Note: the PDK is modified. The flow below ran on ASAP7 with modified .lib files, in which the cells' delays, pin capacitances and power were randomly rescaled. The results are therefore not those of the original ASAP7. The other PDK files (.lef, .gds, wire RC) are unchanged.

--- src/rtl/fetch_line_issue.sv ---
// Line-buffered instruction issue stage fed by the 32x72 instruction SRAM.
// Optional next-line prefetch is enabled by defining FETCH_PREFETCH_EN.
module fetch_line_issue #(
  parameter int               LINES   = 32,
  parameter int               SLOTS   = 8,
  parameter int               IW      = 9,
  parameter logic [IW-1:0]    HALT_OP = 9'h1FF,
  localparam int              AW      = $clog2(LINES),
  localparam int              SW      = $clog2(SLOTS),
  localparam int              PW      = AW + SW,
  localparam int              LW      = SLOTS * IW
) (
  input  logic          clka,
  input  logic          rst,
  input  logic          start,
  input  logic [PW-1:0] start_addr,
  input  logic          redirect,
  input  logic [PW-1:0] redirect_addr,
  output logic          mem_ena,
  output logic [AW-1:0] mem_addra,
  input  logic [LW-1:0] mem_douta,
  output logic          ins_valid,
  input  logic          ins_ready,
  output logic [IW-1:0] ins_data,
  output logic [PW-1:0] ins_pc,
  output logic          busy
);

  typedef enum logic [1:0] {
    IDLE,
    LOAD,
    ISSUE
  } state_e;

  state_e          state_q;
  logic [PW-1:0]   pc_q;
  logic [LW-1:0]   line_q;
  logic [IW-1:0]   cur_ins;
  logic [AW-1:0]   cur_line;
  logic [AW-1:0]   nxt_line;
  logic            hs;
  logic            last_slot;
  logic            is_halt;

`ifdef FETCH_PREFETCH_EN
  logic [LW-1:0]   pf_q;
  logic            pf_valid_q;
`endif

  assign cur_ins   = line_q[pc_q[SW-1:0]*IW +: IW];
  assign cur_line  = pc_q[PW-1:SW];
  assign nxt_line  = cur_line + AW'(1);
  assign hs        = (state_q == ISSUE) & ins_ready;
  assign last_slot = &pc_q[SW-1:0];
  assign is_halt   = (cur_ins == HALT_OP);
  assign busy      = (state_q != IDLE);

  always_comb begin
    mem_ena   = 1'b0;
    mem_addra = '0;
    ins_valid = 1'b0;
    ins_data  = '0;
    ins_pc    = '0;
    unique case (state_q)
      LOAD: begin
        mem_ena   = 1'b1;
        mem_addra = cur_line;
      end
      ISSUE: begin
        ins_valid = 1'b1;
        ins_data  = cur_ins;
        ins_pc    = pc_q;
`ifdef FETCH_PREFETCH_EN
        if (!pf_valid_q) begin
          mem_ena   = 1'b1;
          mem_addra = nxt_line;
        end
`endif
      end
      default: ;
    endcase
  end

  always_ff @(posedge clka or negedge rst) begin
    if (!rst) begin
      state_q    <= IDLE;
      pc_q       <= '0;
      line_q     <= '0;
`ifdef FETCH_PREFETCH_EN
      pf_q       <= '0;
      pf_valid_q <= 1'b0;
`endif
    end else if (redirect) begin
      pc_q       <= redirect_addr;
      state_q    <= LOAD;
`ifdef FETCH_PREFETCH_EN
      pf_valid_q <= 1'b0;
`endif
    end else begin
      unique case (state_q)
        IDLE: begin
          if (start) begin
            pc_q    <= start_addr;
            state_q <= LOAD;
          end
        end
        LOAD: begin
          line_q  <= mem_douta;
          state_q <= ISSUE;
        end
        ISSUE: begin
`ifdef FETCH_PREFETCH_EN
          if (!pf_valid_q && !(hs && last_slot)) begin
            pf_q       <= mem_douta;
            pf_valid_q <= 1'b1;
          end
`endif
          if (hs && is_halt) begin
            state_q    <= IDLE;
`ifdef FETCH_PREFETCH_EN
            pf_valid_q <= 1'b0;
`endif
          end else if (hs) begin
            pc_q <= pc_q + PW'(1);
            if (last_slot) begin
`ifdef FETCH_PREFETCH_EN
              // unbuffered prefetch: take this cycle's read directly
              line_q     <= pf_valid_q ? pf_q : mem_douta;
              pf_valid_q <= 1'b0;
`else
              state_q    <= LOAD;
`endif
            end
          end
        end
        default: state_q <= IDLE;
      endcase
    end
  end

endmodule

--- config.mk ---
export PLATFORM = asap7
export DESIGN_NAME = fetch_line_issue
export DESIGN_NICKNAME = d
export VERILOG_FILES = /design/src/rtl/fetch_line_issue.sv
export SDC_FILE = /design/constraint.sdc
export NUM_CORES = 1
export LEC_CHECK = 0
export ABC_AREA = 1
export BUFFER_PORTS_ARGS = -buffer_cell BUFx2_ASAP7_75t_R
export CAP_MARGIN = 10
export CORE_MARGIN = 1
export CORE_UTILIZATION = 60
export CORNER = WC
export DETAILED_ROUTE_END_ITERATION = 16
export PLACE_DENSITY = 0.86
export SETUP_SLACK_MARGIN = 15.0
export SLEW_MARGIN = 20
export SYNTH_ARGS = -nofsm -noshare
export SYNTH_HDL_FRONTEND = slang
export SYNTH_SLANG_ARGS = --single-unit
export WC_NLDM_LIB_FILES = /design/modified/asap7sc7p5t_AO_RVT_SS_nldm_211120.lib /design/modified/asap7sc7p5t_INVBUF_RVT_SS_nldm_220122.lib /design/modified/asap7sc7p5t_OA_RVT_SS_nldm_211120.lib /design/modified/asap7sc7p5t_SIMPLE_RVT_SS_nldm_211120.lib /design/modified/asap7sc7p5t_SEQ_RVT_SS_nldm_220123.lib
--- constraint.sdc ---
# times in ps, capacitances in fF
create_clock -name clka -period 585 [get_ports clka]
set_clock_uncertainty 10 [all_clocks]
set_input_delay 29.25 -clock clka [delete_from_list [all_inputs] [get_ports clka]]
set_output_delay 29.25 -clock clka [all_outputs]
set_load 10 [all_outputs]
--- asap7_excerpts/config.mk ---
# Some lines of asap7/config.mk
# A value set with ?= is a default, which the design's own settings replace.
export DONT_USE_CELLS          = *x1p*_ASAP7* *xp*_ASAP7*
export DONT_USE_CELLS          += SDF* ICG*
export PLACE_DENSITY ?= 0.60
export MIN_ROUTING_LAYER       ?= M2
export MIN_CLK_ROUTING_LAYER   ?= M4
export MAX_ROUTING_LAYER       ?= M7
--- asap7_excerpts/tech.lef ---
# Some lines of asap7/lef/asap7_tech_1x_201209.lef
LAYER M1
  TYPE ROUTING ;
  DIRECTION VERTICAL ;
  PITCH 0.036 ;
  WIDTH 0.018 ;
END M1
LAYER M2
  TYPE ROUTING ;
  DIRECTION HORIZONTAL ;
  WIDTH 0.018 ;
  PITCH 0.045 0.036 ;
END M2
LAYER M3
  TYPE ROUTING ;
  DIRECTION VERTICAL ;
  PITCH 0.036 ;
  WIDTH 0.018 ;
END M3
LAYER M4
  TYPE ROUTING ;
  DIRECTION HORIZONTAL ;
  PITCH 0.048 ;
  WIDTH 0.024 ;
END M4
LAYER M5
  TYPE ROUTING ;
  DIRECTION VERTICAL ;
  PITCH 0.048 ;
  WIDTH 0.024 ;
END M5
LAYER M6
  TYPE ROUTING ;
  DIRECTION HORIZONTAL ;
  PITCH 0.064 ;
  WIDTH 0.032 ;
END M6
LAYER M7
  TYPE ROUTING ;
  DIRECTION VERTICAL ;
  PITCH 0.064 ;
  WIDTH 0.032 ;
  TYPE ROUTING ;
  DIRECTION VERTICAL ;
END M7
# Some lines of asap7/lef/asap7sc7p5t_28_R_1x_220121a.lef
SITE asap7sc7p5t
  CLASS CORE ;
  SIZE 0.054 BY 0.270 ;
END asap7sc7p5t
--- asap7_excerpts/setRC.tcl ---
# Some lines of asap7/setRC.tcl
# Resistance in kohm and capacitance in fF, per um of wire. Final timing uses extracted values instead.
set_layer_rc -layer M2 -resistance 4.62311E-02 -capacitance 1.84542E-01
set_layer_rc -layer M3 -resistance 3.63251E-02 -capacitance 1.53955E-01
set_layer_rc -layer M4 -resistance 2.03083E-02 -capacitance 1.89434E-01
set_layer_rc -layer M5 -resistance 1.93005E-02 -capacitance 1.71593E-01
set_layer_rc -layer M6 -resistance 1.18619E-02 -capacitance 1.76146E-01
set_layer_rc -layer M7 -resistance 1.25311E-02 -capacitance 1.47030E-01
set_wire_rc -signal -resistance 3.23151E-02 -capacitance 1.73323E-01
set_wire_rc -clock -resistance 5.13971E-02 -capacitance 1.44549E-01
--- asap7_excerpts/modified/cells.lib ---
/* Modified .lib (not the original ASAP7 values) */
/* An excerpt, not the whole library; the values are the modified ones that the flow read. Cells:
   for some kinds of gate, the type with the most total area after synthesis of the first run. Some
   cells of the worst setup path after layout of the first run are included. Some of that path's
   arcs have their delay table, with only the index points near the path's slews and loads. Further
   tables are examples, with their first few index points only. All files have the units and
   conditions of the first. Other cells, attributes and tables are omitted. */
/* /design/modified/asap7sc7p5t_AO_RVT_SS_nldm_211120.lib (modified) */
library (asap7sc7p5t_AO_RVT_SS_nldm_211120) {
  delay_model : table_lookup;
  capacitive_load_unit (1,ff);
  leakage_power_unit : "1pW";
  time_unit : "1ps";
  voltage_unit : "1V";
  input_threshold_pct_fall : 50;
  input_threshold_pct_rise : 50;
  nom_voltage : 0.63;
  output_threshold_pct_fall : 50;
  output_threshold_pct_rise : 50;
  slew_lower_threshold_pct_fall : 10;
  slew_lower_threshold_pct_rise : 10;
  slew_upper_threshold_pct_fall : 90;
  slew_upper_threshold_pct_rise : 90;
  lu_table_template (delay_template_7x7_x1) {
    variable_1 : input_net_transition;
    variable_2 : total_output_net_capacitance;
  }
  cell (AO21x1_ASAP7_75t_R) {
    area : 0.08748;
    leakage_power () {
      value : 989.253;
    }
    pin (Y) {
      direction : output;
      function : "(A1 * A2) + (B)";
      timing () {
        related_pin : "A1";
        timing_sense : positive_unate;
        timing_type : combinational;
        cell_rise (delay_template_7x7_x1) {
          index_1 ("5, 10");
          index_2 ("0.72, 1.44");
          values ( \
            "25.021, 30.3453", \
            "26.3014, 31.6289" \
          );
        }
      }
    }
    pin (A1) {
      direction : input;
      capacitance : 0.432185;
    }
    pin (A2) {
      direction : input;
      capacitance : 0.443732;
    }
    pin (B) {
      direction : input;
      capacitance : 0.444478;
    }
  }
}
/* /design/modified/asap7sc7p5t_INVBUF_RVT_SS_nldm_220122.lib (modified) */
library (asap7sc7p5t_INVBUF_RVT_SS_nldm_211120) {
  lu_table_template (delay_template_7x7_x1) {
    variable_1 : input_net_transition;
    variable_2 : total_output_net_capacitance;
  }
  cell (BUFx3_ASAP7_75t_R) {
    area : 0.08748;
    pin (Y) {
      direction : output;
      function : "A";
      timing () {
        related_pin : "A";
        timing_sense : positive_unate;
        timing_type : combinational;
        cell_fall (delay_template_7x7_x1) {
          index_1 ("80, 160, 320");
          index_2 ("5.76, 11.52, 23.04, 46.08");
          values ( \
            "66.4036, 78.2587, 100.217, 143.13", \
            "83.5377, 95.7066, 118, 161.231", \
            "105.571, 118.511, 141.141, 184.367" \
          );
        }
      }
    }
    pin (A) {
      direction : input;
      capacitance : 0.58183;
    }
  }
  cell (BUFx6f_ASAP7_75t_R) {
    area : 0.1458;
    leakage_power () {
      value : 3847.24;
    }
    pin (Y) {
      direction : output;
      function : "A";
    }
    pin (A) {
      direction : input;
      capacitance : 1.10805;
    }
  }
  cell (INVx1_ASAP7_75t_R) {
    area : 0.04374;
    leakage_power () {
      value : 572.798;
    }
    pin (Y) {
      direction : output;
      function : "!A";
      timing () {
        related_pin : "A";
        timing_sense : negative_unate;
        timing_type : combinational;
        cell_rise (delay_template_7x7_x1) {
          index_1 ("5, 10");
          index_2 ("0.72, 1.44");
          values ( \
            "7.2533, 10.675", \
            "8.54502, 11.9903" \
          );
        }
      }
    }
    pin (A) {
      direction : input;
      capacitance : 0.393561;
    }
  }
}
/* /design/modified/asap7sc7p5t_OA_RVT_SS_nldm_211120.lib (modified) */
library (asap7sc7p5t_OA_RVT_SS_nldm_211120) {
  lu_table_template (delay_template_7x7_x1) {
    variable_1 : input_net_transition;
    variable_2 : total_output_net_capacitance;
  }
  cell (OA21x2_ASAP7_75t_R) {
    area : 0.10206;
    leakage_power () {
      value : 1647.15;
    }
    pin (Y) {
      direction : output;
      function : "(A1 * B) + (A2 * B)";
      timing () {
        related_pin : "A1";
        timing_sense : positive_unate;
        timing_type : combinational;
        cell_rise (delay_template_7x7_x1) {
          index_1 ("5, 10");
          index_2 ("1.44, 2.88, 5.76");
          values ( \
            "33.821, 40.3194, 51.6618", \
            "35.5358, 42.0432, 53.3893" \
          );
        }
      }
    }
    pin (A1) {
      direction : input;
      capacitance : 0.456574;
    }
    pin (A2) {
      direction : input;
      capacitance : 0.483202;
    }
    pin (B) {
      direction : input;
      capacitance : 0.473131;
    }
  }
}
/* /design/modified/asap7sc7p5t_SIMPLE_RVT_SS_nldm_211120.lib (modified) */
library (asap7sc7p5t_SIMPLE_RVT_SS_nldm_211120) {
  lu_table_template (delay_template_7x7_x1) {
    variable_1 : input_net_transition;
    variable_2 : total_output_net_capacitance;
  }
  power_lut_template (power_template_7x7_x1) {
    variable_1 : input_transition_time;
    variable_2 : total_output_net_capacitance;
  }
  cell (AND2x2_ASAP7_75t_R) {
    area : 0.08748;
    pin (Y) {
      direction : output;
      function : "(A * B)";
      timing () {
        related_pin : "B";
        timing_sense : positive_unate;
        timing_type : combinational;
        cell_rise (delay_template_7x7_x1) {
          index_1 ("10, 20, 40");
          index_2 ("1.44, 2.88");
          values ( \
            "18.6746, 22.2543", \
            "20.7033, 24.2732", \
            "24.6673, 28.2227" \
          );
        }
      }
    }
    pin (A) {
      direction : input;
      capacitance : 0.425121;
    }
    pin (B) {
      direction : input;
      capacitance : 0.465869;
    }
  }
  cell (AND3x1_ASAP7_75t_R) {
    area : 0.08748;
    leakage_power () {
      value : 949.914;
    }
    pin (Y) {
      direction : output;
      function : "(A * B * C)";
    }
    pin (A) {
      direction : input;
      capacitance : 0.521235;
    }
    pin (B) {
      direction : input;
      capacitance : 0.485576;
    }
    pin (C) {
      direction : input;
      capacitance : 0.484826;
    }
  }
  cell (NAND2x1_ASAP7_75t_R) {
    area : 0.08748;
    leakage_power () {
      value : 1019.9;
    }
    pin (Y) {
      direction : output;
      function : "(!A) + (!B)";
      timing () {
        related_pin : "A";
        timing_sense : negative_unate;
        timing_type : combinational;
        cell_rise (delay_template_7x7_x1) {
          index_1 ("40, 80, 160");
          index_2 ("0.72, 1.44, 2.88");
          values ( \
            "17.5807, 21.1529, 27.3763", \
            "23.7375, 28.6129, 36.6101", \
            "32.2469, 38.9359, 49.8103" \
          );
        }
      }
      internal_power () {
        related_pin : "B";
        rise_power (power_template_7x7_x1) {
          index_1 ("5, 10, 20");
          index_2 ("0.72, 1.44");
          values ( \
            "0.117674, 0.121355", \
            "0.112841, 0.11745", \
            "0.109088, 0.111574" \
          );
        }
      }
    }
    pin (A) {
      direction : input;
      capacitance : 0.82316;
    }
    pin (B) {
      direction : input;
      capacitance : 0.822755;
    }
  }
  cell (NOR2x1_ASAP7_75t_R) {
    area : 0.08748;
    leakage_power () {
      value : 1230.8;
    }
    pin (Y) {
      direction : output;
      function : "(!A * !B)";
      timing () {
        related_pin : "A";
        timing_sense : negative_unate;
        timing_type : combinational;
        cell_fall (delay_template_7x7_x1) {
          index_1 ("10, 20, 40, 80");
          index_2 ("0.72, 1.44");
          values ( \
            "8.23368, 10.4525", \
            "10.4435, 12.6708", \
            "14.1952, 17.0069", \
            "19.5494, 23.3284" \
          );
        }
      }
      internal_power () {
        related_pin : "B";
        rise_power (power_template_7x7_x1) {
          index_1 ("5, 10, 20");
          index_2 ("0.72, 1.44, 2.88");
          values ( \
            "0.179063, 0.181669, 0.1831", \
            "0.174262, 0.177388, 0.180003", \
            "0.170389, 0.172932, 0.176836" \
          );
        }
      }
    }
    pin (A) {
      direction : input;
      capacitance : 0.911999;
    }
    pin (B) {
      direction : input;
      capacitance : 0.926984;
    }
  }
  cell (OR3x1_ASAP7_75t_R) {
    area : 0.08748;
    leakage_power () {
      value : 877.27;
    }
    pin (Y) {
      direction : output;
      function : "(A) + (B) + (C)";
      timing () {
        related_pin : "A";
        timing_sense : positive_unate;
        timing_type : combinational;
        cell_rise (delay_template_7x7_x1) {
          index_1 ("5, 10");
          index_2 ("0.72, 1.44");
          values ( \
            "17.1332, 21.4737", \
            "18.6864, 23.0482" \
          );
        }
      }
    }
    pin (A) {
      direction : input;
      capacitance : 0.472294;
    }
    pin (B) {
      direction : input;
      capacitance : 0.439377;
    }
    pin (C) {
      direction : input;
      capacitance : 0.439825;
    }
  }
  cell (TIEHIx1_ASAP7_75t_R) {
    area : 0.04374;
    leakage_power () {
      value : 0.959242;
    }
    pin (H) {
      direction : output;
      function : "1";
    }
  }
  cell (XOR2x2_ASAP7_75t_R) {
    area : 0.16038;
    leakage_power () {
      value : 2764.89;
    }
    pin (Y) {
      direction : output;
      function : "(A * !B) + (!A * B)";
      timing () {
        related_pin : "A";
        timing_sense : positive_unate;
        timing_type : combinational;
        when : "!B";
        cell_rise (delay_template_7x7_x1) {
          index_1 ("5, 10");
          index_2 ("1.44, 2.88, 5.76");
          values ( \
            "27.5371, 32.6269, 41.3966", \
            "28.7513, 33.8303, 42.5938" \
          );
        }
      }
    }
    pin (A) {
      direction : input;
      capacitance : 0.771002;
    }
    pin (B) {
      direction : input;
      capacitance : 0.820052;
    }
  }
}
/* /design/modified/asap7sc7p5t_SEQ_RVT_SS_nldm_220123.lib (modified) */
library (asap7sc7p5t_SEQ_RVT_SS_nldm_220123) {
  lu_table_template (delay_template_7x7) {
    variable_1 : input_net_transition;
    variable_2 : total_output_net_capacitance;
  }
  power_lut_template (passive_power_template_7x1) {
    variable_1 : input_transition_time;
  }
  cell (DFFASRHQNx1_ASAP7_75t_R) {
    area : 0.37908;
    leakage_power () {
      value : 4324.74;
    }
    pin (QN) {
      direction : output;
      function : "IQN";
      timing () {
        related_pin : "CLK";
        timing_sense : non_unate;
        timing_type : rising_edge;
        cell_fall (delay_template_7x7) {
          index_1 ("20, 40");
          index_2 ("2.88, 5.76, 11.52");
          values ( \
            "98.4897, 116.98, 146.394", \
            "104.712, 123.19, 152.636" \
          );
        }
      }
    }
    pin (CLK) {
      direction : input;
      capacitance : 0.412283;
      internal_power () {
        when : "(!D * !RESETN * !SETN * !QN)";
        rise_power (passive_power_template_7x1) {
          index_1 ("5, 10");
          values ( \
            "0.222881, 0.221231" \
          );
        }
      }
    }
    pin (D) {
      direction : input;
      capacitance : 0.50142;
    }
    pin (RESETN) {
      direction : input;
      capacitance : 0.668824;
    }
    pin (SETN) {
      direction : input;
      capacitance : 0.975089;
    }
    ff (IQN,IQNN) {
      clear : "!SETN";
      clocked_on : "CLK";
      next_state : "!D";
      preset : "!RESETN";
    }
  }
}
The following results are with the modified .lib, not the original.
After elaboration in Yosys (flattened, before gate mapping)
Index checks and enable logic that the tools add are counted.

storage, ports and cells
  bits in registers = 82
  output and inout port bits = 25

cells by class
  $add $sub $neg = 1
  multiply operators = 1
  equality and inequality tests = 8
  shift operators = 1
  mux-type cells = 16
  bitwise gates (word level) = 2
  reduce and logical (&&, ||, !) cells = 8

operators with widths
  cell                                                                     number
  72-bit by 8-bit indexed part select with 9-bit output                    1
  8-bit two-way mux                                                        5
  8-bit case mux with 2 select lines                                       1
  2-bit two-way mux                                                        5
  9-bit == test, second input constant                                     1
  9-bit two-way mux                                                        1
  3-bit inequality test, second input constant                             3
  8-bit by 1-bit adder with 8-bit output, second input constant            1
  4-bit by 3-bit inequality test with 1-bit output, second input constant  2
  3-bit by 4-bit multiplier with 7-bit output, second input constant       1
  2-bit case mux with 3 select lines                                       1
  3-bit AND reduction                                                      2
  5-bit two-way mux                                                        1
  4-bit AND reduction                                                      1
  3-bit nonzero test                                                       1
  2-bit by 1-bit == test with 1-bit output, second input constant          1
  2-bit == test, second input constant                                     1
  2-bit logical NOT                                                        1
  1-bit two-way mux                                                        2
  2-bit AND reduction                                                      1
  2-bit nonzero test                                                       1
  1-bit bitwise AND                                                        1
  1-bit logical AND                                                        1
  1-bit NOT                                                                1

Longest topological paths before layout
Gate-level depths: netlist of the first run.

  word-level depth = 7
  mapped depth = 14
  gate-level depth less buffers = 12

Least setup slack after synthesis of the first run
Ideal clock, no wire load.

  path type = register to register
  start = register state_q[1]
  end = register pc_q[0]
  library setup time = 29.9 ps
  arrival = 366.7 ps
  required time = 545.1 ps
  slack = 178.4 ps
  cell stages (with the launch flop) = 13
  path buffers = 2
  clock period less this slack = 406.6 ps
  cell sequence = DFFASRHQNx1 BUFx3 INVx2 AND3x1 BUFx3 NAND2x1 NAND2x2 NAND2x1 NOR3x1 NAND3x2 NAND2x2 NAND2x1 NAND2x2

between the ends
  longest elaborated chain between the ends = 5
  elaborated cells on any way between the ends = 11
  those cells by class = 4 x eq/ne; 2 x mux; 1 x bitwise; 4 x reduce/logical

ends and longest elaborated chain
  element                          RTL line  source
  from (decl)                      35        state_e state_q;
  from (signal assigned)           86        state_q <= IDLE;
  from (signal assigned)           95        state_q <= LOAD;
  from (signal assigned)           104       state_q <= LOAD;
  2-bit == test                    53, 100
  1-bit bitwise AND                53        assign hs = (state_q == ISSUE) & ins_ready;
  1-bit logical AND                118       if (hs && is_halt) begin
  3-bit inequality test (no line)  n/a
  4-bit AND reduction (no line)    n/a
  to (signal assigned)             94        pc_q <= redirect_addr;
  to (signal assigned)             103       pc_q <= start_addr;
  to (signal assigned)             124       pc_q <= pc_q + PW'(1);
  to (decl)                        36        logic [PW-1:0] pc_q;

Several ways; a longest one is shown, not always the timed one.
A chain may end at the register's enable or synchronous reset.

Final worst setup path of the first run
  start = register pc_q[0]
  end = output port ins_data[1]

between the ends
  longest elaborated chain between the ends = 3

ends and longest elaborated chain
  element                                                RTL line  source
  3-bit by 4-bit multiplier with 7-bit output            50        assign cur_ins = line_q[pc_q[SW-1:0]*IW +: IW];
  72-bit by 8-bit indexed part select with 9-bit output  50
  9-bit two-way mux                                      64        unique case (state_q)
  to (decl)                                              24        output logic [IW-1:0] ins_data,

Every way passes these cells.

The excerpt's cells in the synthesized netlist of the first run
instances and area
  cell                           number  total area (um^2)
  DFFASRHQNx1                    82      31.085
  NOR2x1                         128     11.197
  NAND2x1                        86      7.523
  AO21x1                         76      6.648
  AND3x1                         26      2.274
  BUFx6f                         12      1.750
  INVx1                          38      1.662
  AND2x2                         8       0.700
  BUFx3                          6       0.525
  XOR2x2                         2       0.321
  OA21x2                         3       0.306
  OR3x1                          2       0.175
  TIEHIx1                        1       0.044
  types not in the excerpt (16)  115     16.636
  all cells                      585     80.846

Slew, load and delay along the final worst setup path of the first run
Extracted parasitics: loads include the wires, and delays are computed at the effective capacitance, not at the whole load.

launch
  path type = register to output
  clock arrival at the launching flip-flop = 110.9 ps

arcs
  cell         pins     edges       input wire delay (ps)  slew at the input (ps)  output load (fF)  cell delay (ps)  arrival at the output (ps)
  DFFASRHQNx1  CLK->QN  rise->fall  0.0                    39.8                    6.66              127.3            238.1
  BUFx3        A->Y     fall->fall  0.8                    88.5                    17.34             88.9             327.8
  NAND2x1      A->Y     fall->rise  4.6                    83.2                    0.59              23.1             355.6
  AND3x1       C->Y     rise->rise  0.1                    23.8                    1.82              29.3             385.0
  NOR2x1       A->Y     rise->fall  0.5                    22.9                    1.03              12.0             397.4
  NOR2x1       A->Y     fall->rise  0.1                    12.0                    2.82              17.7             415.2
  AND2x2       B->Y     rise->rise  0.3                    28.6                    1.11              21.6             437.0
  BUFx2        A->Y     rise->rise  0.1                    11.5                    10.17             64.5             501.6

end of the path
  arrival = 502.7 ps
  required time = 545.8 ps
  slack = 43.1 ps

The following results are with the modified .lib, not the original.
==> metrics.csv, run 1 <==
metric,value,unit
PnR worst setup slack,43.1,ps
CP Class,reg2out,
final setup vio count,0,
dpl hpwl,1.28,mm
Slew HR,29.6,%
number of diodes,0,
Yosys reg bits,82,
Initial Util,61.7,%
H-tree levels,3,
M3 wire len,1.18,mm
worst hold endpoint,pc_q[1]$_DFFE_PN0P_,
sequential area share after synthesis,38.4,%
Hold Path Class,in2reg,
clk root buf,BUFx4,
GP Congestion,0.574,
area post-placement,92.4,µm²
Num CTS Buffers,9,
FP Rows,42,
Hold Startpoint,ins_ready,
DRT M2 WL,666,µm
Final Cell Area,113,µm²
R2R setup slack,61,ps
critical-path maximum fanout,17,
WL/cell,1.95,µm
status,finished clean,
Worst Setup End Kind,primary output,
Ys Warns,1,
final period demand of the worst path,542,ps
critical path arrival,503,ps
CTS Sinks,82,
WP data required,546,ps
power consumption,877,µW
Fin. Hold Viols,0,
post-layout util,86.2,%
area grow syn2layout,39.8,%
"commonest non-fill, non-tap cell in the layout",BUFx2,
setup TNS,0,ps
Netlist cell types,29,
RSZ-0062 raised after global routing,false,
global-route wire length before repair,3.10,mm
Leakage,850,nW
RR Startpoint,state_q[1]$_DFFE_PN0P_,
WHS Path Cells,7,
Layout Nets,1121,
via count,7146,
Startpoint Class,flip-flop,
"Top FF cell, synth",DFFASRHQNx1,
CTS tree,done,
Skew-Pair Late Insertion Delay,116,ps
core box area,131,µm²
layout cell share with drive strength beyond 1,42.6,%
Post-Syn Instances,585,
endpoint of the lowest-slack register-to-register path,pc_q[5]$_DFFE_PN0P_,
worst slew pin tran,225,ps
final wirelength,2.18,mm
chip height,13.6,µm
most frequent cells in the layout,"BUFx2 (375), NOR2x1 (128), NAND2x1 (86), DFFASRHQNx1 (82), TIEHIx1 (82)",
Cell Pwr Density,7760,mW/mm²
Vias/cell,6.40,
total gr overflow,0,
pre-CTS WS,113,ps
DRT Pass-1 Iters,4,
clk buf depth,2,
num ports,118,
remaining antenna violation count,0,
WL M4,248,µm
Fmax,1850,MHz
Total Routing Usage GR,13.4,%
DRC Markers,0,
die area,185,µm²
Max IR drop VDD,3690,µV
"Async S/R FF share, synth",100,%
chip width,13.6,µm
Syn Area/Cell,0.138,µm²
"CTS clk-pin slew, worst paths",43,ps
# Max-Cap Violations,0,
FF-to-FF path depth,11,
Final Cycle Share,92.6,%
vias in the first global route,6486,
DRC violation total after the first TritonRoute iteration,143,
port bufs,117,
largest net degree at the start of global routing,45,
Post-Synthesis Cell Area,80.8,µm²
Pins Over Slew Limit,0,
-- through the flow --
step | hold slack (ps) | cells
after floorplan | -6.17 | 666
after global placement | 61.2 | 846
after detailed placement | 61.4 | 846
after CTS | -59.8 | 1040
after global routing | -4.00 | 1117
final | 4.20 | 1117
-- kinds of logic after synthesis --
| kind of cell | share of synthesized area (%) |
|---|---|
| AND/OR/NAND/NOR | 42.2 |
| AO/OA/AOI/OAI | 10.3 |
| buffers and inverters | 8.57 |
| flip-flops | 38.4 |
| XOR/XNOR | 0.397 |
| other | 0.0541 |
-- where the power goes --
group | internal, mW | leakage [nW] | switching (mW)
combinational | 0.205 | 627 | 0.316
sequential | 0.232 | 207 | 0.0601
clock | 0.0191 | 16.0 | 0.0446
-- critical path: stages (launching register included) --
cell and delay, ps:
DFFASRHQNx1 127, BUFx3 89, NAND2x1 23, AND3x1 29, NOR2x1 12, NOR2x1 18
AND2x2 22, BUFx2 64
-- how the worst max path moves through the flow --
| stage | startpoint | end |
|---|---|---|
| global route | pc_q[0]$_DFFE_PN0P_ | ins_data[1] |
| floorplan | state_q[1]$_DFFE_PN0P_ | pc_q[0]$_DFFE_PN0P_ |
| detailed placement | pc_q[1]$_DFFE_PN0P_ | pc_q[0]$_DFFE_PN0P_ |
| CTS | pc_q[0]$_DFFE_PN0P_ | ins_data[6] |
| global placement | pc_q[1]$_DFFE_PN0P_ | pc_q[2]$_DFFE_PN0P_ |
| finish | pc_q[0]$_DFFE_PN0P_ | ins_data[1] |
-- registers in the layout, indices dropped and copies added (netlist names) --
name,cells
state_q,2
line_q,72
pc_q,8
-- routing by layer --
metal  part of all wire, %  up-vias  GRT usage [%]
M6                       0        0              0
M4                      11       89           3.96
M7                       0        -              0
M2                      31     3792           27.6
M5                     3.8        0           3.49
M1                       -     2661              -
M3                      54      604           29.8
-- what timing repair did --
item / in CTS / in global routing
setup endpoints to repair: 2 / 7
hold endpoints to repair: 125 / 81
hold buffers: 175 / 77
setup buffers: 3 / 0
gates resized for setup: 0 / 2
-- cell type report --
cell class / instances / area [µm²]
Multi-Input combinational cell: 419 / 42.8
Sequential cell: 82 / 31.1
Timing Repair Buffer: 390 / 29.2
Fill cell: 445 / 18.0
Tie cell: 82 / 3.59
Tap cell: 84 / 2.45
Inverter: 44 / 2.10
Clock inverter: 7 / 0.933
Clock buffer: 9 / 0.919
-- synth_stat cells (3+ instances only) --
cell type / n / area [µm²]
BUFx3: 6 / 0.525
NAND3x1: 39 / 6.25
BUFx6f: 12 / 1.75
BUFx2: 14 / 1.02
OA21x2: 3 / 0.306
NOR2x1: 128 / 11.2
AOI21x1: 5 / 0.583
INVx1: 38 / 1.66
AND2x2: 8 / 0.700
AO21x1: 76 / 6.65
BUFx12f: 5 / 1.31
NAND2x2: 15 / 2.19
NAND2x1: 86 / 7.52
DFFASRHQNx1: 82 / 31.1
INVx2: 5 / 0.292
NOR3x1: 21 / 3.37
AND3x1: 26 / 2.27
(Power assumes the default switching activity.)
==> run 2: changes to the inputs <==
--- a/config.mk
+++ b/config.mk
@@ -9,10 +9,10 @@
 export BUFFER_PORTS_ARGS = -buffer_cell BUFx2_ASAP7_75t_R
 export CAP_MARGIN = 10
 export CORE_MARGIN = 1
-export CORE_UTILIZATION = 60
+export CORE_UTILIZATION = 57
 export CORNER = WC
 export DETAILED_ROUTE_END_ITERATION = 16
-export PLACE_DENSITY = 0.86
+export PLACE_DENSITY = 0.83
 export SETUP_SLACK_MARGIN = 15.0
 export SLEW_MARGIN = 20
 export SYNTH_ARGS = -nofsm -noshare
==> constraint.sdc (replaced) <==
# times in ps, capacitances in fF
create_clock -name clka -period 545 [get_ports clka]
set_clock_uncertainty 10 [all_clocks]
set_input_delay 27.25 -clock clka [delete_from_list [all_inputs] [get_ports clka]]
set_output_delay 27.25 -clock clka [all_outputs]
set_load 10 [all_outputs]
The following results are with the modified .lib, not the original.
==> run 2 against run 1 <==
  * Wire length is 4.8% lower
  * Final cell count grew 0.90%
  * Sequential cell count stayed put
  * Combinational power grew 11%
  * Via count is 2.0% lower
  * Die area up 4.5%
  * First-iteration DRC count shrank 15%
  * Sequential power is 6% higher
  * Utilization fell by 3.8 points
  * Count of clock-buffer cells in the layout up 3
  * Setup slack worse by 20 ps
  * Critical endpoint unchanged
==> metrics.csv, run 2 (synthesis gave the netlist of run 1 again) <==
metric,value,unit,change
status,finished clean,,unchanged
dpl hpwl,1.27,mm,was 1.28 mm
GP Congestion,0.577,,was 0.574
Reg area,31.1,µm²,unchanged
pre-CTS WS,68.3,ps,was 113 ps
Slew HR,40.3,%,was 29.6%
final wirelength,2.07,mm,was 2.18 mm
M3 wire len,1.10,mm,was 1.18 mm
ordered cell list for the critical path,"BUFx3, NOR3x1, NOR2x1, NAND2x1, NOR2x1, NOR2x1, AND2x2, BUFx2",,"was BUFx3, NAND2x1, AND3x1, NOR2x1, NOR2x1, AND2x2, BUFx2"
critical-path maximum fanout,11,,was 17
chip height,13.9,µm,was 13.6 µm
Initial Util,58.6,%,was 61.7%
Final Cycle Share,95.8,%,
via count,7000,,"was 7,146"
port bufs,117,,unchanged
PnR worst setup slack,22.7,ps,was 43.1 ps
DRT Pass-1 Iters,3,,was 4
Num CTS Buffers,9,,unchanged
Skew-Pair Late Insertion Delay,116,ps,about the same
highest routed layer,M5,,unchanged
chip width,13.9,µm,was 13.6 µm
Layout Nets,1129,,"was 1,121"
Total Routing Usage GR,12.8,%,was 13.4%
most frequent cells in the layout,"BUFx2 (385), NOR2x1 (128), NAND2x1 (86), DFFASRHQNx1 (82), TIEHIx1 (82)",,"was BUFx2 (375), NOR2x1 (128), NAND2x1 (86), DFFASRHQNx1 (82), TIEHIx1 (82)"
Cell Pwr Density,8490,mW/mm²,was 7760 mW/mm²
"CTS clk-pin slew, worst paths",43,ps,about the same
Worst Setup End Kind,primary output,,unchanged
die area,193,µm²,was 185 µm²
RSZ-0062 raised after global routing,true,,was false
CTS Sinks,82,,unchanged
area grow syn2layout,40.6,%,was 39.8%
CTS tree,done,,unchanged
setup TNS,0,ps,unchanged
global-route wire length before repair,3.13,mm,was 3.10 mm
DRC violation total after the first TritonRoute iteration,121,,was 143
clk buf depth,2,,unchanged
Reg with most FFs,line_q,,unchanged
Leakage,857,nW,was 850 nW
H-tree levels,3,,unchanged
Multi-input gate area,42.8,µm²,unchanged
vias in the first global route,6255,,"was 6,486"
Vias/cell,6.21,,was 6.40
Inst Count DP,841,,was 846
Pins Over Slew Limit,0,,unchanged
"Slowest-stage cell, CP",DFFASRHQNx1,,unchanged
# Max-Cap Violations,0,,unchanged
core box area,138,µm²,was 131 µm²
max reg flops,72,,unchanged
Top Family by Delay on Critical Path,buffers and inverters,,unchanged
Max stage delay on crit path,123,ps,was 127 ps
Fmax,1910,MHz,
final setup vio count,0,,unchanged
Max IR drop VDD,3610,µV,was 3690 µV
WL/cell,1.84,µm,was 1.95 µm
post-layout util,82.4,%,was 86.2%
num ports,118,,unchanged
Layout Cells excl Fill,1127,,"was 1,117"
clk root buf,BUFx4,,unchanged
"commonest non-fill, non-tap cell in the layout",BUFx2,,unchanged
largest net degree at the start of global routing,64,,was 45
layout cell share with drive strength beyond 1,43.2,%,was 42.6%
DRC Markers,0,,unchanged
fillers,556,,was 445
Startpoint Class,flip-flop,,unchanged
Hold Path Class,in2async,,was in2reg
remaining antenna violation count,0,,unchanged
critical path arrival,485,ps,was 503 ps
number of diodes,0,,unchanged
CP Class,reg2out,,unchanged
Fin. Hold Viols,0,,unchanged
Largest regs,"line_q (72), pc_q (8), state_q (2)",,unchanged
WP buf/inv,2,,unchanged
Worst path most repeated cell,NOR2x1,,unchanged
WP data required,508,ps,was 546 ps
WL M4,218,µm,was 248 µm
DRT M2 WL,679,µm,was 666 µm
final period demand of the worst path,522,ps,
total gr overflow,0,,unchanged
FP Rows,43,,was 42
worst slew pin tran,191,ps,was 225 ps
## run 2: worst paths after layout
check                                       start                      to  slack [ps]  cells after the start
setup / recovery              pc_q[0]$_DFFE_PN0P_             ins_data[1]          23                      8
hold / removal                                rst     pc_q[4]$_DFFE_PN0P_          14                      4
setup reg to reg           state_q[0]$_DFFE_PN0P_     pc_q[4]$_DFFE_PN0P_          43                     12
hold reg to reg               pc_q[3]$_DFFE_PN0P_     pc_q[3]$_DFFE_PN0P_          75                      3
max in group asynchronous                     rst  line_q[29]$_DFFE_PN0P_         449                      4
min in group clka                   start_addr[0]     pc_q[0]$_DFFE_PN0P_          17                      7
## run 2: worst register-to-register path, stage delays in order (launching register included)
cell and delay, ps:
DFFASRHQNx1 91, INVx1 38, NOR2x1 46, INVx1 24, BUFx3 64, AO21x1 45
AOI21x1 17, AOI21x1 23, BUFx2 38, NAND3x1 10, BUFx2 39, NAND2x2 11
BUFx2 27
## run 2: layer usage
layer / track usage, % / vias up
M7: 0 / -
M6: 0 / 0
M5: 4.11 / 0
M4: 3.67 / 72
M3: 27.0 / 555
M2: 27.6 / 3697
M1: - / 2676
## run 2: layout make-up
cell class	instances	area share [%]
clock inverter	4	0.449
sequential	82	27.4
clock buffer	12	1.35
multi-input combinational	419	37.7
timing repair buffer	398	26.0
tap	86	2.21
tie	82	3.16
inverter	44	1.85
## run 2: timing repair
action / in CTS / in global routing
setup endpoints to repair: 9 / 9
endpoints found under the hold margin: 135 / 77
hold buffers: 174 / 90
gates resized for setup: 4 / 6
setup buffers: 2 / 4
## run 2: where the power goes
part	switching (mW)	internal, mW	total (mW)	leakage (nW)
registers	0.0610	0.249	0.310	207
logic	0.346	0.232	0.578	628
clock network	0.0471	0.0300	0.0772	22.0
total	0.454	0.510	0.965	857
## run 2: stage by stage
step                      hold slack (ps)  power (mW)  cell area [µm²]
after floorplan                     -8.17       0.748             84.4
after global placement               59.1       0.783             91.6
after detailed placement             59.6       0.790             91.6
after CTS                           -64.6       0.918              107
after global routing                 10.1       0.997              114
final                                14.3       0.965              114
==> run 3: changes to the inputs <==
--- a/config.mk
+++ b/config.mk
@@ -13,7 +13,7 @@
 export CORNER = WC
 export DETAILED_ROUTE_END_ITERATION = 16
 export PLACE_DENSITY = 0.83
-export SETUP_SLACK_MARGIN = 15.0
+export SETUP_SLACK_MARGIN = 30.0
 export SLEW_MARGIN = 20
 export SYNTH_ARGS = -nofsm -noshare
 export SYNTH_HDL_FRONTEND = slang
The following results are with the modified .lib, not the original.
==> run 3 against run 2 <==
  * Global-route usage about the same
  * Sequential cell count unchanged
  * Sequential power about the same
  * Count of clock-buffer cells in the layout unchanged
  * Setup slack better by 11 ps
  * Non-clock buffer count down 1
  * Worst hold slack better by 2.7 ps
  * Combinational power about the same
  * Largest cell class unchanged
  * Highest routed layer unchanged
==> metrics.csv, run 3 (synthesis gave the netlist of run 1 again) <==
metric,value,unit,change
status,finished clean,,unchanged
global-route wire length before repair,3.14,mm,was 3.13 mm
Reg area,31.1,µm²,unchanged
chip height,13.9,µm,unchanged
DRC violation total after the first TritonRoute iteration,133,,was 121
Final Cycle Share,93.7,%,was 95.8%
die area,193,µm²,unchanged
Leakage,861,nW,was 857 nW
Fmax,1960,MHz,was 1910 MHz
H-tree levels,3,,unchanged
max reg flops,72,,unchanged
WL M4,231,µm,was 218 µm
Layout Nets,1128,,"was 1,129"
RSZ-0062 raised after global routing,true,,unchanged
final wirelength,2.08,mm,was 2.07 mm
FF-to-FF path depth,12,,unchanged
CTS Sinks,82,,unchanged
most frequent cells in the layout,"BUFx2 (379), NOR2x1 (127), NAND2x1 (86), DFFASRHQNx1 (82), TIEHIx1 (82)",,"was BUFx2 (385), NOR2x1 (128), NAND2x1 (86), DFFASRHQNx1 (82), TIEHIx1 (82)"
clk buf depth,2,,unchanged
total gr overflow,0,,unchanged
setup TNS,0,ps,unchanged
WP buf/inv,2,,unchanged
largest net degree at the start of global routing,64,,unchanged
Cell Pwr Density,8490,mW/mm²,about the same
"commonest non-fill, non-tap cell in the layout",BUFx2,,unchanged
port bufs,117,,unchanged
R2R setup slack,52,ps,was 43 ps
Worst path most repeated cell,NOR2x1,,unchanged
Reg with most FFs,line_q,,unchanged
endpoint of the lowest-slack register-to-register path,pc_q[4]$_DFFE_PN0P_,,unchanged
FP Rows,43,,unchanged
Top Family by Delay on Critical Path,buffers and inverters,,unchanged
Skew-Pair Late Insertion Delay,116,ps,about the same
power consumption,966,µW,was 965 µW
number of diodes,0,,unchanged
Vias/cell,6.18,,was 6.21
core box area,138,µm²,unchanged
DRC Markers,0,,unchanged
critical-path maximum fanout,19,,was 11
CTS tree,done,,unchanged
vias in the first global route,6278,,"was 6,255"
worst slew pin tran,197,ps,was 191 ps
CP Class,reg2out,,unchanged
layout cell share with drive strength beyond 1,43.3,%,was 43.2%
Worst Setup End Kind,primary output,,unchanged
clk root buf,BUFx4,,unchanged
DRT Pass-1 Iters,4,,was 3
Startpoint Class,flip-flop,,unchanged
# Max-Cap Violations,0,,unchanged
Num CTS Buffers,9,,unchanged
num ports,118,,unchanged
RR Startpoint,state_q[0]$_DFFE_PN0P_,,unchanged
"CTS clk-pin slew, worst paths",42,ps,was 43 ps
Pins Over Slew Limit,0,,unchanged
DRT M2 WL,667,µm,was 679 µm
GP Congestion,0.577,,unchanged
Initial Util,58.6,%,unchanged
area grow syn2layout,40.8,%,was 40.6%
Fin. Hold Viols,0,,unchanged
Hold Path Class,in2async,,unchanged
ordered cell list for the critical path,"BUFx4f, NAND2x1, AND3x1, NOR2x1, NOR2x1, AND2x2, BUFx2",,"was BUFx3, NOR3x1, NOR2x1, NAND2x1, NOR2x1, NOR2x1, AND2x2, BUFx2"
Max IR drop VDD,3620,µV,was 3610 µV
Max stage delay on crit path,110,ps,was 123 ps
Multi-input gate area,42.9,µm²,was 42.8 µm²
WP data required,508,ps,about the same
dpl hpwl,1.27,mm,unchanged
Largest regs,"line_q (72), pc_q (8), state_q (2)",,unchanged
via count,6957,,"was 7,000"
fillers,554,,was 556
M3 wire len,1.11,mm,was 1.10 mm
Slew HR,38.4,%,was 40.3%
chip width,13.9,µm,unchanged
final period demand of the worst path,511,ps,was 522 ps
remaining antenna violation count,0,,unchanged
critical path arrival,474,ps,was 485 ps
WL/cell,1.85,µm,was 1.84 µm
"Slowest-stage cell, CP",DFFASRHQNx1,,unchanged
final setup vio count,0,,unchanged
Total Routing Usage GR,12.8,%,about the same
==> run 3: repair_timing <==
| action | in CTS | in global routing |
|---|---|---|
| resized for setup | 6 | 7 |
| endpoints found under the setup margin | 9 | 6 |
| setup buffers | 5 | 0 |
| hold buffers | 174 | 90 |
| endpoints found under the hold margin | 135 | 77 |
==> run 3: per-stage QoR <==
step                setup WS [ps]  hold WS, ps  instances  instance area (µm²)  util (%)
floorplan                     138        -8.17        666                 84.4         -
global placement             75.0         59.1        841                 91.6      66.4
detailed placement           68.3         59.6        841                 91.6      66.4
CTS                          36.9        -64.6       1036                  107      77.5
global route                 19.4         9.46       1126                  114      82.5
finish                       34.2         16.9       1126                  114      82.5
==> run 3: report_power, final <==
group | switching, mW | internal, mW | leakage (nW)
sequential | 0.0599 | 0.249 | 207
clock | 0.0472 | 0.0300 | 22.0
combinational | 0.347 | 0.233 | 632
==> run 3: worst max path at each step <==
stage                                       from             endpoint  slack, ps  depth (start not counted)
after floorplan           state_q[1]$_DFFE_PN0P_  pc_q[0]$_DFFE_PN0P_        138                         12
after global routing         pc_q[0]$_DFFE_PN0P_          ins_data[1]         19                          7
after CTS                    pc_q[0]$_DFFE_PN0P_          ins_data[1]         37                          9
final                        pc_q[0]$_DFFE_PN0P_          ins_data[1]         34                          7
after global placement       pc_q[0]$_DFFE_PN0P_  pc_q[2]$_DFFE_PN0P_         75                         11
after detailed placement     pc_q[0]$_DFFE_PN0P_  pc_q[2]$_DFFE_PN0P_         68                         12
==> run 3: layer usage <==
metal  up-vias  track usage, %  part of all wire (%)
M2        3686            27.6                    32
M7           -               0                     0
M4          66            3.67                    11
M3         531            27.1                    53
M1        2674               -                     -
M6           0               0                     0
M5           0            4.11                   3.3
==> run 3: area by class of cell <==
cell class,count,area share [%]
clock buffers,12,1.35
clock inverters,4,0.448
inverters,44,1.84
multi-input cells,419,37.7
flip-flops and latches,82,27.3
well taps,86,2.20
tie cells,82,3.15
repair buffers,397,26.0
==> run 3: worst reg2reg max path, delay by kind of cell (launching register included) <==
family,cells,stage delay [ps]
DFF,1,87
buffers and inverters,6,228
AOI/OAI and AO/OA,3,80
and+or+nand+nor,3,69
